<file path="src/rtl/score_overlay.sv">
// Score overlay: converts a binary score to BCD in the background and draws
// it as seven-segment style digits over the video stream.
module score_overlay #(
    parameter int unsigned DIGITS       = 4,
    parameter int unsigned SCORE_W      = 16,
    parameter int unsigned X0           = 50,
    parameter int unsigned Y0           = 139,
    parameter int unsigned PITCH        = 25,
    parameter int unsigned FLASH_FRAMES = 8,
    parameter int unsigned BLANK_LZ     = 0,
    parameter logic [11:0] FG           = 12'hFFF,
    parameter logic [11:0] BG           = 12'h000,
    parameter logic [11:0] FLASH_COLOUR = 12'h0FF
) (
    input  logic               clk,
    input  logic               reset,
    input  logic [SCORE_W-1:0] score,
    input  logic [9:0]         x,
    input  logic [9:0]         y,
    input  logic               frame_tick,
    output logic [11:0]        colour,
    output logic               in_overlay,
    output logic               busy,
    output logic               overflow
);

    localparam int unsigned NIB    = (SCORE_W + 2) / 3;
    localparam int unsigned BCD_W  = NIB * 4;
    localparam int unsigned PAD_N  = (NIB > DIGITS) ? NIB : DIGITS;
    localparam int unsigned PAD_W  = PAD_N * 4;
    localparam int unsigned DISP_W = DIGITS * 4;
    localparam int unsigned CNT_W  = 5;
    localparam int unsigned DIG_W  = 3;

    typedef enum logic [1:0] {IDLE, SHIFT, DONE} state_t;

    state_t             state_q, state_d;
    logic [SCORE_W-1:0] lat_q, lat_d, bin_q, bin_d, cmt_q, cmt_d;
    logic [BCD_W-1:0]   bcd_q, bcd_d, bcd_adj;
    logic [CNT_W-1:0]   cnt_q, cnt_d;
    logic [DISP_W-1:0]  disp_q, disp_d, bcd_low;
    logic [PAD_W-1:0]   bcd_pad;
    logic               hi_nz;
    logic               ovf_q, ovf_d, busy_q, busy_d;
    logic [7:0]         flash_q, flash_d;

    logic               hit_q, hit_d, in_y;
    logic [DIG_W-1:0]   dig_q, dig_d;
    logic [1:0]         col_q, col_d;
    logic [2:0]         row_q, row_d;
    logic [9:0]         dx, dy;
    logic [3:0]         cur_dig;
    logic               blank, zrun, lit;
    logic [2:0]         gbits;
    logic [11:0]        colour_q, colour_d;
    logic               in_ov_q, in_ov_d;

    // Glyph row lookup; bit 2 is the left column.
    function automatic logic [2:0] glyph(input logic [3:0] dig, input logic [2:0] row);
        logic [14:0] g;
        case (dig)
            4'd0:    g = {3'd7, 3'd5, 3'd5, 3'd5, 3'd7};
            4'd1:    g = {3'd1, 3'd1, 3'd1, 3'd1, 3'd1};
            4'd2:    g = {3'd7, 3'd1, 3'd7, 3'd4, 3'd7};
            4'd3:    g = {3'd7, 3'd1, 3'd7, 3'd1, 3'd7};
            4'd4:    g = {3'd5, 3'd5, 3'd7, 3'd1, 3'd1};
            4'd5:    g = {3'd7, 3'd4, 3'd7, 3'd1, 3'd7};
            4'd6:    g = {3'd7, 3'd4, 3'd7, 3'd5, 3'd7};
            4'd7:    g = {3'd7, 3'd1, 3'd1, 3'd1, 3'd1};
            4'd8:    g = {3'd7, 3'd5, 3'd7, 3'd5, 3'd7};
            4'd9:    g = {3'd7, 3'd5, 3'd7, 3'd1, 3'd7};
            default: g = 15'd0;
        endcase
        case (row)
            3'd0:    glyph = g[14:12];
            3'd1:    glyph = g[11:9];
            3'd2:    glyph = g[8:6];
            3'd3:    glyph = g[5:3];
            default: glyph = g[2:0];
        endcase
    endfunction

    // Double-dabble correction: add 3 to every nibble of 5 or more.
    always_comb begin
        bcd_adj = bcd_q;
        for (int i = 0; i < int'(NIB); i++) begin
            if (bcd_q[i*4 +: 4] >= 4'd5) bcd_adj[i*4 +: 4] = bcd_q[i*4 +: 4] + 4'd3;
        end
    end

    // Split the finished BCD into displayed digits and an out-of-range flag.
    always_comb begin
        bcd_pad = PAD_W'(bcd_q);
        hi_nz   = 1'b0;
        for (int i = int'(DIGITS); i < int'(PAD_N); i++) begin
            hi_nz = hi_nz | (bcd_pad[i*4 +: 4] != 4'd0);
        end
        bcd_low = bcd_pad[DISP_W-1:0];
    end

    // Conversion FSM, commit and flash counter.
    always_comb begin
        state_d = state_q;
        lat_d   = lat_q;
        bin_d   = bin_q;
        bcd_d   = bcd_q;
        cnt_d   = cnt_q;
        disp_d  = disp_q;
        ovf_d   = ovf_q;
        cmt_d   = cmt_q;
        flash_d = flash_q;
        if (frame_tick && (flash_q != 8'd0)) flash_d = flash_q - 8'd1;
        case (state_q)
            IDLE: begin
                if (score != lat_q) begin
                    lat_d   = score;
                    bin_d   = score;
                    bcd_d   = '0;
                    cnt_d   = '0;
                    state_d = SHIFT;
                end
            end
            SHIFT: begin
                bcd_d = {bcd_adj[BCD_W-2:0], bin_q[SCORE_W-1]};
                bin_d = {bin_q[SCORE_W-2:0], 1'b0};
                if (cnt_q == CNT_W'(SCORE_W - 1)) state_d = DONE;
                else                              cnt_d   = cnt_q + CNT_W'(1);
            end
            DONE: begin
                if (hi_nz) begin
                    disp_d = {DIGITS{4'd9}};
                    ovf_d  = 1'b1;
                end else begin
                    disp_d = bcd_low;
                    ovf_d  = 1'b0;
                end
                // A load beats a simultaneous frame tick.
                if (lat_q > cmt_q) flash_d = 8'(FLASH_FRAMES);
                cmt_d   = lat_q;
                state_d = IDLE;
            end
            default: state_d = IDLE;
        endcase
        busy_d = (state_d != IDLE);
    end

    // Stage 1: locate the pixel within a digit box.
    always_comb begin
        hit_d = 1'b0;
        dig_d = '0;
        dx    = '0;
        dy    = y - 10'(Y0);
        in_y  = (32'(y) >= Y0) && (32'(y) <= Y0 + 34);
        for (int d = 0; d < int'(DIGITS); d++) begin
            if (in_y && (32'(x) >= X0 + d * PITCH) && (32'(x) <= X0 + d * PITCH + 19)) begin
                hit_d = 1'b1;
                dig_d = DIG_W'(d);
                dx    = x - 10'(X0 + d * PITCH);
            end
        end
        col_d = (dx < 10'd5) ? 2'd0 : (dx < 10'd15) ? 2'd1 : 2'd2;
        row_d = (dy < 10'd5)  ? 3'd0 : (dy < 10'd15) ? 3'd1 :
                (dy < 10'd20) ? 3'd2 : (dy < 10'd30) ? 3'd3 : 3'd4;
    end

    // Stage 2: glyph lookup, leading-zero blanking and colour select.
    always_comb begin
        cur_dig = '0;
        blank   = 1'b0;
        zrun    = 1'b1;
        for (int d = 0; d < int'(DIGITS); d++) begin
            zrun = zrun & (disp_q[(int'(DIGITS) - 1 - d)*4 +: 4] == 4'd0);
            if (dig_q == DIG_W'(d)) begin
                cur_dig = disp_q[(int'(DIGITS) - 1 - d)*4 +: 4];
                blank   = (BLANK_LZ != 0) && (d != int'(DIGITS) - 1) && zrun;
            end
        end
        gbits = glyph(cur_dig, row_q);
        case (col_q)
            2'd0:    lit = gbits[2];
            2'd1:    lit = gbits[1];
            default: lit = gbits[0];
        endcase
        lit      = lit && hit_q && !blank;
        colour_d = !lit ? BG : (flash_q != 8'd0) ? FLASH_COLOUR : FG;
        in_ov_d  = hit_q;
    end

    // State registers with synchronous reset.
    always_ff @(posedge clk) begin
        if (reset) begin
            state_q  <= IDLE;
            lat_q    <= '0;
            bin_q    <= '0;
            cmt_q    <= '0;
            bcd_q    <= '0;
            cnt_q    <= '0;
            disp_q   <= '0;
            ovf_q    <= 1'b0;
            busy_q   <= 1'b0;
            flash_q  <= 8'd0;
            hit_q    <= 1'b0;
            dig_q    <= '0;
            col_q    <= '0;
            row_q    <= '0;
            colour_q <= 12'h000;
            in_ov_q  <= 1'b0;
        end else begin
            state_q  <= state_d;
            lat_q    <= lat_d;
            bin_q    <= bin_d;
            cmt_q    <= cmt_d;
            bcd_q    <= bcd_d;
            cnt_q    <= cnt_d;
            disp_q   <= disp_d;
            ovf_q    <= ovf_d;
            busy_q   <= busy_d;
            flash_q  <= flash_d;
            hit_q    <= hit_d;
            dig_q    <= dig_d;
            col_q    <= col_d;
            row_q    <= row_d;
            colour_q <= colour_d;
            in_ov_q  <= in_ov_d;
        end
    end

    assign colour     = colour_q;
    assign in_overlay = in_ov_q;
    assign busy       = busy_q;
    assign overflow   = ovf_q;

endmodule

</file>
<file path="config.mk">
export PLATFORM = asap7
export DESIGN_NAME = score_overlay
export DESIGN_NICKNAME = d
export VERILOG_FILES = /design/src/rtl/score_overlay.sv
export SDC_FILE = /design/constraint.sdc
export NUM_CORES = 1
export LEC_CHECK = 0
export BUFFER_PORTS_ARGS = -buffer_cell BUFx3_ASAP7_75t_R
export CAP_MARGIN = 20
export CORE_UTILIZATION = 45
export CORNER = TC
export DETAILED_ROUTE_END_ITERATION = 10
export HOLD_SLACK_MARGIN = 15.0
export PLACE_DENSITY = 0.63
export SYNTH_ARGS = -nofsm -noshare
export SYNTH_HDL_FRONTEND = slang
export SYNTH_SLANG_ARGS = --single-unit
</file>
<file path="constraint.sdc">
# times in ps, capacitances in fF
create_clock -name clk -period 442 [get_ports clk]
set_clock_uncertainty 10 [all_clocks]
set_input_delay 22.1 -clock clk [delete_from_list [all_inputs] [get_ports clk]]
set_output_delay 22.1 -clock clk [all_outputs]
set_load 0.5 [all_outputs]
</file>
Yosys cells after proc, flatten, opt, wreduce, memory -nomap -nowiden. Memory sizes are Yosys's and may differ from the RTL's. Index checks and enable logic that the tools add are counted.

Register bits after elaboration: 127. Bits in read-only memories: 208. Input bits: 39. Output and inout bits: 15. Memories kept: 1.

Add/subtract/negate cells: 13. Order comparisons: 23. Equality and inequality tests: 13. Mux-type cells: 43. Bitwise logic cells: 2. Reductions and logical operators: 29.

Memories: (no name shown) (depth 16, bits a word 13, rd ports 1, clocked after memory_dff 0, wr ports 0, RTL line 61) `case (dig)`.

Operators with widths (count): $pmux 24 s2 (1); $mux 10 (4); $mux 4 (9); $mux 16 (2); $pmux 16 s2 (1); $ge 10x7->1 const B (3); $le 10x7->1 const B (3); $sub 10x7->10 const B (3); $ge 4x3->1 const B (6); $mux 24 (1); $mux 8 (3); $add 4x2->4 const B (5); $le 10x8->1 const B (2); $lt 10x3->1 const B (2); $lt 10x4->1 const B (2); $lt 10x5->1 const B (2); $gt 16x16->1 (1); $ne 16x16->1 (1); $eq 3x2->1 const B (4); $mux 12 (1); $mux 2 (6); $pmux 3 s4 (1); $logic_and 1x1->1 (11); $ge 10x6->1 const B (1); 29 further kinds (48).

Depth between registers and ports, before layout. Gate-level depths: netlist (run 1). An unclocked memory read counts as a cell.

Word-level depth: 11. Depth in mapped cells: 11. Gate-level depth less buffers: 8.

Worst setup path before layout (run 1). OpenSTA, ideal clock, no wires.

Path type: register to register. Start: register dig_q[1]. End: register colour_q[10] (netlist: colour[10]). Library setup time: 20.6 ps. Arrival time: 339.1 ps. Data required time: 411.4 ps. Slack: 72.3 ps. Stages on the path, launching flop included: 12. Path buffers: 3. Cell sequence: DFFHQNx1 BUFx3 BUFx3 NAND2x1 OA211x2 OR4x1 BUFx3 NAND2x1 AND4x1 AO211x2 AO221x1 AND4x1.

Longest elaborated chain between the ends: 11. Elaborated cells between the ends (all ways): 14. Classes of those cells: eq/ne: 3; mux: 6; bitwise: 1; reduce/logical: 3; memory: 1.

RTL lines: start, declared (RTL line 48) `logic [DIG_W-1:0] dig_q, dig_d;`; start signal, assigned (RTL line 220) `dig_q <= dig_d;`; $logic_not 3->1 (RTL line 173) `if (dig_q == DIG_W'(d)) begin`; $mux 4 (3 in series) (RTL line 173); $mux 4 * (RTL line 173); $mem_v2 16x13 *; $pmux 3 s4 * (RTL line 74) `case (row)`; $pmux 1 s2 * (RTL line 179) `case (col_q)`; $logic_and 1x1->1 * (RTL line 184) `lit = lit && hit_q && !blank;`; $not 1->1 (no source line) *; $reduce_or 2->1 (no source line) *; end signal, assigned (RTL line 223) `colour_q <= colour_d;`; end, declared (RTL line 55) `logic [11:0] colour_q, colour_d;`.

Every way passes the cells marked *; elsewhere a longest branch is shown, timed or not. A chain may end at the register's enable or synchronous reset.

Worst setup path in the final report (run 1).
Start: register lat_q[15]. End: register lat_q[1].

Longest elaborated chain between the ends: 2.

RTL lines: start, declared (RTL line 38) `logic [SCORE_W-1:0] lat_q, lat_d, bin_q, bin_d, cmt_q, cmt_d;`; start signal, assigned (RTL line 210) `lat_q <= lat_d;`; $ne 16x16->1 (RTL line 115) `if (score != lat_q) begin`; $reduce_and 2->1 (no source line).

No other way between the ends.

==> results of run 1 <==
where the power goes:
group	switching, mW	internal (mW)	leakage [nW]
clock network	0.133	0.249	8.22
registers	0.0172	0.337	25.7
logic	0.0791	0.0884	77.8
critical path: stages (launching register included):
cell and delay [ps]:
DFFHQNx1 65, XNOR2x2 41, OR4x1 38, OR5x1 42
OAI21x1 47, OR2x2 43, BUFx3 40, NAND2x1 14
OA211x2 38, BUFx2 20
metal layers:
metal  share of wire [%]  track usage (%)
M4                   6.0            1.922
M7                     0                0
M5                   2.2            2.070
M6                     0                0
M2                    39            19.94
M3                    53            19.28
cell type report:
type	count	area (um^2)	area share, %
multi-input cells	565	61.02	50.96
flip-flops and latches	116	33.83	28.25
repair buffers	159	12.63	10.54
clock buffers	26	5.278	4.408
inverters	78	3.412	2.849
well taps	112	3.266	2.727
clock inverters	4	0.3208	0.2679
registers in the layout, indices dropped and copies added (netlist names):
signal,flops
bcd_pad,24
disp_q,16
in_overlay,1
lat_q,16
hit_q,1
overflow,1
busy,1
state_q,2
dig_q,2
flash_q,8
bin_q,16
row_q,3
cnt_q,5
cmt_q,16
col_q,2
colour,2
per-stage QoR:
step	instance area [um^2]	total power, mW	std cells	hold WS [ps]	util (%)
2_1_floorplan	104.2	0.4899	830	22.53	-
3_3_place_gp	107.4	0.5102	938	42.66	46.83
3_5_place_dp	107.4	0.5127	938	43.61	46.83
4_1_cts	119.6	0.9046	1058	15.04	52.13
5_1_grt	119.7	0.9251	1060	15.87	52.19
6_report	119.7	0.9042	1060	18.37	52.19
what timing repair did:
item                      in CTS  in global routing
hold endpoints to repair      50                  2
resized for setup              0                  0
hold buffers                  90                  2
how the worst max path moves through the flow:
stage                                       from                    end  slack [ps]
after detailed placement     dig_q[1]$_SDFF_PP0_  colour[10]$_SDFF_PP0_          45
after global routing      lat_q[15]$_SDFFE_PP0P_  lat_q[1]$_SDFFE_PP0P_          24
after CTS                 lat_q[15]$_SDFFE_PP0P_  lat_q[1]$_SDFFE_PP0P_          37
after global placement       dig_q[1]$_SDFF_PP0_  colour[10]$_SDFF_PP0_          51
final                     lat_q[15]$_SDFFE_PP0P_  lat_q[1]$_SDFFE_PP0P_          30
after floorplan              dig_q[1]$_SDFF_PP0_  colour[10]$_SDFF_PP0_          72
cell families after synthesis:
logic type / Yosys count / synth area share (%)
AND/OR/NAND/NOR: 272 / 24.22
AO/OA/AOI/OAI: 257 / 28.91
buffers and inverters: 149 / 9.021
flip-flops: 116 / 32.45
XOR/XNOR: 31 / 4.769
adder cells (fa/ha/maj): 5 / 0.6294
placed cells by master, fill, tap and decap left out, types with 5 or more instances in the layout:
cell	n
AOI21x1	38
OA211x2	62
OAI22x1	17
AO222x2	5
OR4x1	11
INVx1	78
BUFx2	93
NOR3x1	5
AND2x2	35
AND5x1	11
OR5x1	6
OR3x1	35
AO22x1	8
AND4x1	8
MAJx2	5
BUFx10	19
NAND2x1	75
OA22x2	9
AO21x1	53
BUFx3	66
AND3x1	32
OR2x2	15
OA21x2	28
AO32x1	9
AOI211x1	8
OAI21x1	9
XOR2x2	7
NOR2x1	32
XNOR2x2	24
AO221x1	5
DFFHQNx1	116
==> out/results.ini, run 1 <==
[status]
status = completed

[logic_synthesis]
synth.most_common_cell = DFFHQNx1
ys_seq_area_share_pct = 32.45
synth_cell_type_count = 45
syn_avg_cell_area_um2 = 0.1256
syn_area_um2 = 104.2
yosys_warnings = 1
syn-num-nets = 869
synthArstFlopShare_pct = 0
yosysTopAreaCellShare_pct = 32.45
yosys.area.top_type = DFFHQNx1
yosys-top-cells-count = 116 x DFFHQNx1, 78 x INVx1, 75 x NAND2x1
synth_flop_cell = DFFHQNx1
synthCells = 830
ys_ff_latch = 116
synth_area_leaders = DFFHQNx1 32%, OA211x2 6.9%, NAND2x1 6.3%

[clocking]
cts_inserted_buffers = 17
cts.sinks = 116
clk_transition_reported_paths_ps = 14
cts_tree = done
cts_buffer_depth = 2
h-tree-depth = 4
root_buffer = BUFx4
postCtsSetupRepairBufs = 0
clk_latency_ps = 83

[hold_path]
min_path_type = input port to register
whs_endpoint = hit_q$_SDFF_PP0_
min-delay-start = x[7]
holdPathStages = 6

[timing]
finalCritPeriodShare_pct = 93.23
rsz0062_at_grt = false
slew_headroom_pct = 60.65
final-setup-viol-count = 0
final_max_slew_viol_count = 0
worstMarginPinSlew_ps = 125.9
maxClockFrequency_ghz = 2.427
period_needed_ps = 412.1
layout_setup_ws_ps = 29.91
hold_viol_final = 0
tns_ps = 0

[worst_setup_path]
path_class = register to register
crit_arrival_ps = 478
cp-end-kind = register
r2r_start = lat_q[15]$_SDFFE_PP0P_
rr_endpoint = lat_q[1]$_SDFFE_PP0P_
reg2regPathDepth = 9
r2r_slack_ps = 30
startpoint_type = register
crit_fanout = 18
required_ps = 508

[floorplan]
coreArea_um2 = 229.4
fp.dieW_um = 17.22
rows = 56
io_pins = 54
dieArea_um2 = 296.5
die_h_um = 17.22
start_util_pct = 45.44

[final_layout]
fillers = 1097
n_antenna_cell = 0
syn2layout_area_growth_pct = 14.87
drive_above_1_share_pct = 41.03
nets = 976

[route]
ant_nets = 0
initialDrtViolationCount = 269
m4WireLength_um = 132
dr.pass1.iters = 4
post-route-drc-count = 0
wl_m3_mm = 1.160
wl_per_cell_um = 2.063
routed_wl_mm = 2.187
vias = 7934
via_per_inst = 7.485
m2_length_um = 846

[grt]
grt_pass1_vias = 7493
grt_max_degree = 40
grt.overflow.total = 0
grt_pass1_wl_mm = 3.537
grt_usage_pct = 8.948

[placement]
gp_congestion = 0.5748
dp_hpwl_mm = 1.485
portBuffers = 53
post-place-ws_ps = 44.50

[power]
power_density_nw_per_um2 = 7551
p_leak_nw = 111.7
ir_drop_mv = 2.954

[flow_run]
maxCapViolCount = 0

Note: power is estimated with default switching activity, not from simulation.
==> inputs of run 2 (changes only) <==
- clock period: 442 -> 520 ps (I/O delays scaled with it)
==> run 2 against run 1 <==
- fmax shrank 6.3%
- die area is the same
- core utilization shrank 0.41 points
- worst setup slack gained 50 ps
- clock power shrank 18%
- critical path depth shrank 1
- sequential power shrank 15%
- power shrank 17%
==> out/results.ini, run 2 (synthesis results as in run 1) <==
[placement]
dp_hpwl_mm = 1.501  ; was 1.485 mm
portBuffers = 53  ; unchanged
placedInstanceArea_um2 = 107.1  ; was 107.4 um^2
gp_congestion = 0.5526  ; was 0.5748

[final_layout]
n_antenna_cell = 0  ; unchanged
layout_commonest_cell = DFFHQNx1  ; unchanged
layout_common_cells = 116 x DFFHQNx1, 83 x BUFx2, 78 x INVx1, 75 x NAND2x1  ; was 116 x DFFHQNx1, 93 x BUFx2, 78 x INVx1, 75 x NAND2x1, 66 x BUFx3
postLayoutCoreUtil_pct = 51.78  ; was 52.19%
largest_reg_flops = 24  ; unchanged
nets = 963  ; was 976
drive_above_1_share_pct = 40.34  ; was 41.03%
fillers = 1129  ; was 1097
fin_area_um2 = 118.8  ; was 119.7 um^2
syn2layout_area_growth_pct = 13.96  ; was 14.87%

[worst_setup_path]
crit_chain = XNOR2x2 > OR4x1 > OR5x1 > OAI21x1 > NOR2x1 > AND2x2 > AO222x2 > BUFx2  ; was XNOR2x2 > OR4x1 > OR5x1 > OAI21x1 > OR2x2 > BUFx3 > NAND2x1 > OA211x2 > BUFx2
r2r_start = lat_q[15]$_SDFFE_PP0P_  ; unchanged
path_class = register to register  ; unchanged
crit_fanout = 15  ; was 18
worst_path_max_delay_cell = NOR2x1  ; was DFFHQNx1
startpoint_type = register  ; unchanged
slowest_delay_ps = 77  ; was 65 ps
reg2regPathDepth = 8  ; was 9
cp-end-kind = register  ; unchanged
critPathLaunch = lat_q[15]$_SDFFE_PP0P_  ; unchanged
required_ps = 588  ; was 508 ps
crit_arrival_ps = 508  ; was 478 ps

[clocking]
clk_latency_ps = 85  ; was 83 ps
cts_tree = done  ; unchanged
cts_buffer_depth = 2  ; unchanged
h-tree-depth = 4  ; unchanged
clk_transition_reported_paths_ps = 15  ; was 14 ps
cts_resized = 0  ; unchanged
root_buffer = BUFx4  ; unchanged
cts_inserted_buffers = 17  ; unchanged
cts.sinks = 116  ; unchanged
postCtsSetupRepairBufs = 0  ; unchanged

[flow_run]
maxCapViolCount = 0  ; unchanged

[floorplan]
fp.dieW_um = 17.22  ; unchanged
coreArea_um2 = 229.4  ; unchanged
io_pins = 54  ; unchanged
dieArea_um2 = 296.5  ; unchanged
die_h_um = 17.22  ; unchanged
rows = 56  ; unchanged
start_util_pct = 45.44  ; unchanged

[timing]
hold_viol_final = 0  ; unchanged
period_needed_ps = 439.7  ; was 412.1 ps
final_max_slew_viol_count = 0  ; unchanged
worstMarginPinSlew_ps = 133.6  ; was 125.9 ps
finalCritPeriodShare_pct = 84.57  ; was 93.23%
rsz0062_at_grt = false  ; unchanged
tns_ps = 0  ; unchanged
slew_headroom_pct = 58.26  ; was 60.65%
maxClockFrequency_ghz = 2.274  ; was 2.427 GHz
final-setup-viol-count = 0  ; unchanged

[power]
ir_drop_mv = 2.571  ; was 2.954 mV
p_leak_nw = 110.1  ; was 111.7 nW
power_density_nw_per_um2 = 6335  ; was 7551 nW/um^2

[route]
wl_per_cell_um = 2.066  ; was 2.063 um
post-route-drc-count = 0  ; unchanged
dr.pass1.iters = 3  ; was 4
initialDrtViolationCount = 193  ; was 269
vias = 7919  ; was 7934
routed_wl_mm = 2.167  ; was 2.187 mm
wl_m3_mm = 1.147  ; was 1.160 mm
ant_nets = 0  ; unchanged
m2_length_um = 830  ; was 846 um
via_per_inst = 7.549  ; was 7.485
m4WireLength_um = 145  ; was 132 um

[status]
status = completed  ; unchanged

[hold_path]
holdPathStages = 5  ; was 6
min-delay-start = y[6]  ; was x[7]
min_path_type = input port to register  ; unchanged

[grt]
grt_pass1_vias = 7471  ; was 7493
grt_pass1_wl_mm = 3.506  ; was 3.537 mm
grt_usage_pct = 8.849  ; was 8.948%
grt_max_degree = 50  ; was 40
grt.overflow.total = 0  ; unchanged

## run 2: cell count changes in the layout (fill, tap and decap cells not counted)
cell | before | now
BUFx2 | 93 | 83
INVx5 | 1 | 6
BUFx3 | 66 | 62
BUFx10 | 19 | 16
BUFx4f | 3 | 1
INVx3 | 3 | 5
CKINVDCx5p33 | 0 | 1
## run 2: final cells by class
class	instances	area (um^2)	area share, %
inverters	78	3.412	2.872
multi-input cells	565	61.02	51.36
repair buffers	146	11.62	9.782
well taps	112	3.266	2.749
clock inverters	12	1.298	1.092
clock buffers	20	4.359	3.670
flip-flops and latches	116	33.83	28.47
## run 2: layer usage
layer	GRT usage, %	share of wire (%)	vias up
M7	0	0	-
M6	0	0	0
M5	1.732	2.0	0
M4	2.183	6.7	53
M3	19.16	53	376
M2	19.62	38	4364
M1	-	-	3126
## run 2: path summary, 6_finish.rpt
path / slack [ps] / endpoint
max: 80 / bin_q[3]$_SDFFE_PP0P_
min: 19 / hit_q$_SDFF_PP0_
max reg2reg: 80 / bin_q[3]$_SDFFE_PP0P_
min reg2reg: 41 / bcd_pad[0]$_SDFFE_PP0P_
## run 2: power by group
group / internal (mW) / leakage [nW] / switching, mW
Combinational: 0.0725 / 76.5 / 0.0647
Clock: 0.188 / 7.89 / 0.127
Sequential: 0.286 / 25.7 / 0.0147
## run 2: metrics by stage
| stage | setup slack (ps) | total power, mW | hold WS [ps] | std cells |
|---|---|---|---|---|
| floorplan | 150.3 | 0.4164 | 26.43 | 830 |
| global placement | 111.7 | 0.4325 | 43.50 | 934 |
| detailed placement | 105.9 | 0.4346 | 43.38 | 934 |
| CTS | 83.92 | 0.7547 | 15.89 | 1049 |
| global route | 70.49 | 0.7721 | 15.06 | 1049 |
| finish | 80.26 | 0.7526 | 19.15 | 1049 |
## run 2: critical path, delay by kind of cell (launching register included)
family                    cells  cell delay (ps)
AOI/OAI and AO/OA             2               90
xor gates and xnor gates      1               41
buffers and inverters         1               20
DFF                           1               66
and+or+nand+nor               4              204
## run 2: repair_timing
item / 4_1_cts / 5_1_grt
hold buffers: 83 / 0
endpoints found under the setup margin: 0 / 0
endpoints found under the hold margin: 60 / 0
==> inputs of run 3 (changes only) <==
- clock period: 520 -> 450 ps (I/O delays scaled with it)
==> run 3 against run 2 <==
- critical endpoint is now lat_q[14]$_SDFFE_PP0P_
- core utilization grew 0.83 points
- combinational power grew 18%
- final cell count grew 1.7%
- critical path type unchanged
- via count grew 1.3%
- largest power group unchanged
==> out/results.ini, run 3 (synthesis results as in run 1) <==
[status]
status = completed  ; unchanged

[clocking]
clk_transition_reported_paths_ps = 15  ; about the same
root_buffer = BUFx4  ; unchanged
cts_buffer_depth = 2  ; unchanged
postCtsSetupRepairBufs = 0  ; unchanged
h-tree-depth = 4  ; unchanged
cts.sinks = 116  ; unchanged
cts_tree = done  ; unchanged
clk_latency_ps = 85  ; about the same
cts_inserted_buffers = 17  ; unchanged

[timing]
rsz0062_at_grt = false  ; unchanged
finalCritPeriodShare_pct = 92.48  ; was 84.57%
final_max_slew_viol_count = 0  ; unchanged
maxClockFrequency_ghz = 2.403  ; was 2.274 GHz
layout_setup_ws_ps = 33.84  ; was 80.26 ps
tns_ps = 0  ; unchanged
whs_ps = 18.25  ; was 19.15 ps
hold_viol_final = 0  ; unchanged
final-setup-viol-count = 0  ; unchanged
worstMarginPinSlew_ps = 145.4  ; was 133.6 ps
slew_headroom_pct = 54.58  ; was 58.26%
period_needed_ps = 416.2  ; was 439.7 ps

[route]
routed_wl_mm = 2.175  ; was 2.167 mm
post-route-drc-count = 0  ; unchanged
ant_nets = 0  ; unchanged
via_per_inst = 7.515  ; was 7.549
vias = 8018  ; was 7919
dr.pass1.iters = 5  ; was 3
initialDrtViolationCount = 214  ; was 193
wl_per_cell_um = 2.038  ; was 2.066 um

[power]
switchingPower_mw = 0.2403  ; was 0.2060 mW
clkPwrFrac_pct = 43.9  ; was 41.8%
seq_power_share_pct = 38.3  ; was 40.0%
ir_drop_mv = 2.655  ; was 2.571 mV
cellInternalPower_mw = 0.6672  ; was 0.5465 mW
p_sw_share_pct = 26.48  ; was 27.37%
p_total_mw = 0.9076  ; was 0.7526 mW
power_density_nw_per_um2 = 7520  ; was 6335 nW/um^2
p_comb_share_pct = 17.8  ; was 18.2%
p_leak_nw = 112.8  ; was 110.1 nW

[final_layout]
layout_commonest_cell = DFFHQNx1  ; unchanged
n_antenna_cell = 0  ; unchanged
drive_above_1_share_pct = 41.47  ; was 40.34%
postLayoutCoreUtil_pct = 52.61  ; was 51.78%
syn2layout_area_growth_pct = 15.78  ; was 13.96%
largest_reg_flops = 24  ; unchanged
nets = 981  ; was 963
fin_area_um2 = 120.7  ; was 118.8 um^2
multi_input_area_um2 = 61.02  ; unchanged
finalNonFillerCells = 1067  ; was 1049
fillers = 1097  ; was 1129
layout_common_cells = 116 x DFFHQNx1, 96 x BUFx2, 78 x INVx1, 75 x NAND2x1, 68 x BUFx3  ; was 116 x DFFHQNx1, 83 x BUFx2, 78 x INVx1, 75 x NAND2x1
seq_area_um2 = 33.83  ; unchanged

[hold_path]
min_path_type = input port to register  ; unchanged

[floorplan]
rows = 56  ; unchanged
dieArea_um2 = 296.5  ; unchanged
fp.dieW_um = 17.22  ; unchanged
io_pins = 54  ; unchanged
start_util_pct = 45.44  ; unchanged
die_h_um = 17.22  ; unchanged
coreArea_um2 = 229.4  ; unchanged

[worst_setup_path]
path_class = register to register  ; unchanged
startpoint_type = register  ; unchanged
crit_arrival_ps = 485  ; was 508 ps
crit_fanout = 18  ; was 15
cp-end-kind = register  ; unchanged
required_ps = 519  ; was 588 ps

[grt]
grt_max_degree = 50  ; unchanged
grt_pass1_vias = 7554  ; was 7471
grt_usage_pct = 8.922  ; was 8.849%
grt.overflow.total = 0  ; unchanged
grt_pass1_wl_mm = 3.530  ; was 3.506 mm

[placement]
post-place-ws_ps = 59.00  ; was 105.9 ps
dp_hpwl_mm = 1.503  ; was 1.501 mm
portBuffers = 53  ; unchanged
placedCellCount = 939  ; was 934
placedInstanceArea_um2 = 107.5  ; was 107.1 um^2
gp_congestion = 0.5581  ; was 0.5526

[flow_run]
maxCapViolCount = 0  ; unchanged

-- run 3: changes by cell type in the layout (fill, tap and decap cells not counted), sizes merged --
cell  delta
BUF     +21
INV      -3
-- run 3: critical path: stages, from the launching register on --
cell	delay, ps
DFFHQNx1	68
XNOR2x2	41
OR4x1	39
OR4x1	39
OAI21x1	51
OR2x2	44
BUFx3	40
NAND2x1	13
OA211x2	36
BUFx2	21
-- run 3: what timing repair did --
action | 4_1_cts | 5_1_grt
resized for setup | 0 | 0
hold endpoints to repair | 58 | 2
hold buffers | 94 | 2
-- run 3: power by group through the flow --
stage          clock, mW  sequential (mW)  combinational [mW]
4_1_cts            0.400            0.348               0.161
2_1_floorplan          0            0.355               0.127
6_report           0.399            0.347               0.161
3_3_place_gp           0            0.356               0.143
5_1_grt            0.412            0.348               0.169
3_5_place_dp           0            0.357               0.146
-- run 3: layer usage --
layer | share of wire (%) | track usage, % | vias up | wire length [um]
M1 | - | - | 3162 | -
M3 | 52 | 18.76 | 430 | 1124
M5 | 3.0 | 2.422 | 0 | 65
M6 | 0 | 0 | 0 | 0
M7 | 0 | 0 | - | 0
M4 | 6.9 | 1.961 | 73 | 150
M2 | 38 | 20.04 | 4353 | 835
-- run 3: worst paths after layout --
check / startpoint / end / slack (ps) / cells past startpoint
min reg2reg: hit_q$_SDFF_PP0_ / in_overlay$_SDFF_PP0_ / 41 / 1
max reg2reg: lat_q[0]$_SDFFE_PP0P_ / lat_q[14]$_SDFFE_PP0P_ / 34 / 9
min: reset / col_q[0]$_SDFF_PP0_ / 18 / 6
max: lat_q[0]$_SDFFE_PP0P_ / lat_q[14]$_SDFFE_PP0P_ / 34 / 9
-- run 3: layout make-up --
class	instances	share of cell area (%)
Multi-Input combinational cell	565	50.56
Sequential cell	116	28.03
Timing Repair Buffer	164	10.73
Clock buffer	23	4.240
Inverter	78	2.827
Tap cell	112	2.706
Clock inverter	9	0.9181
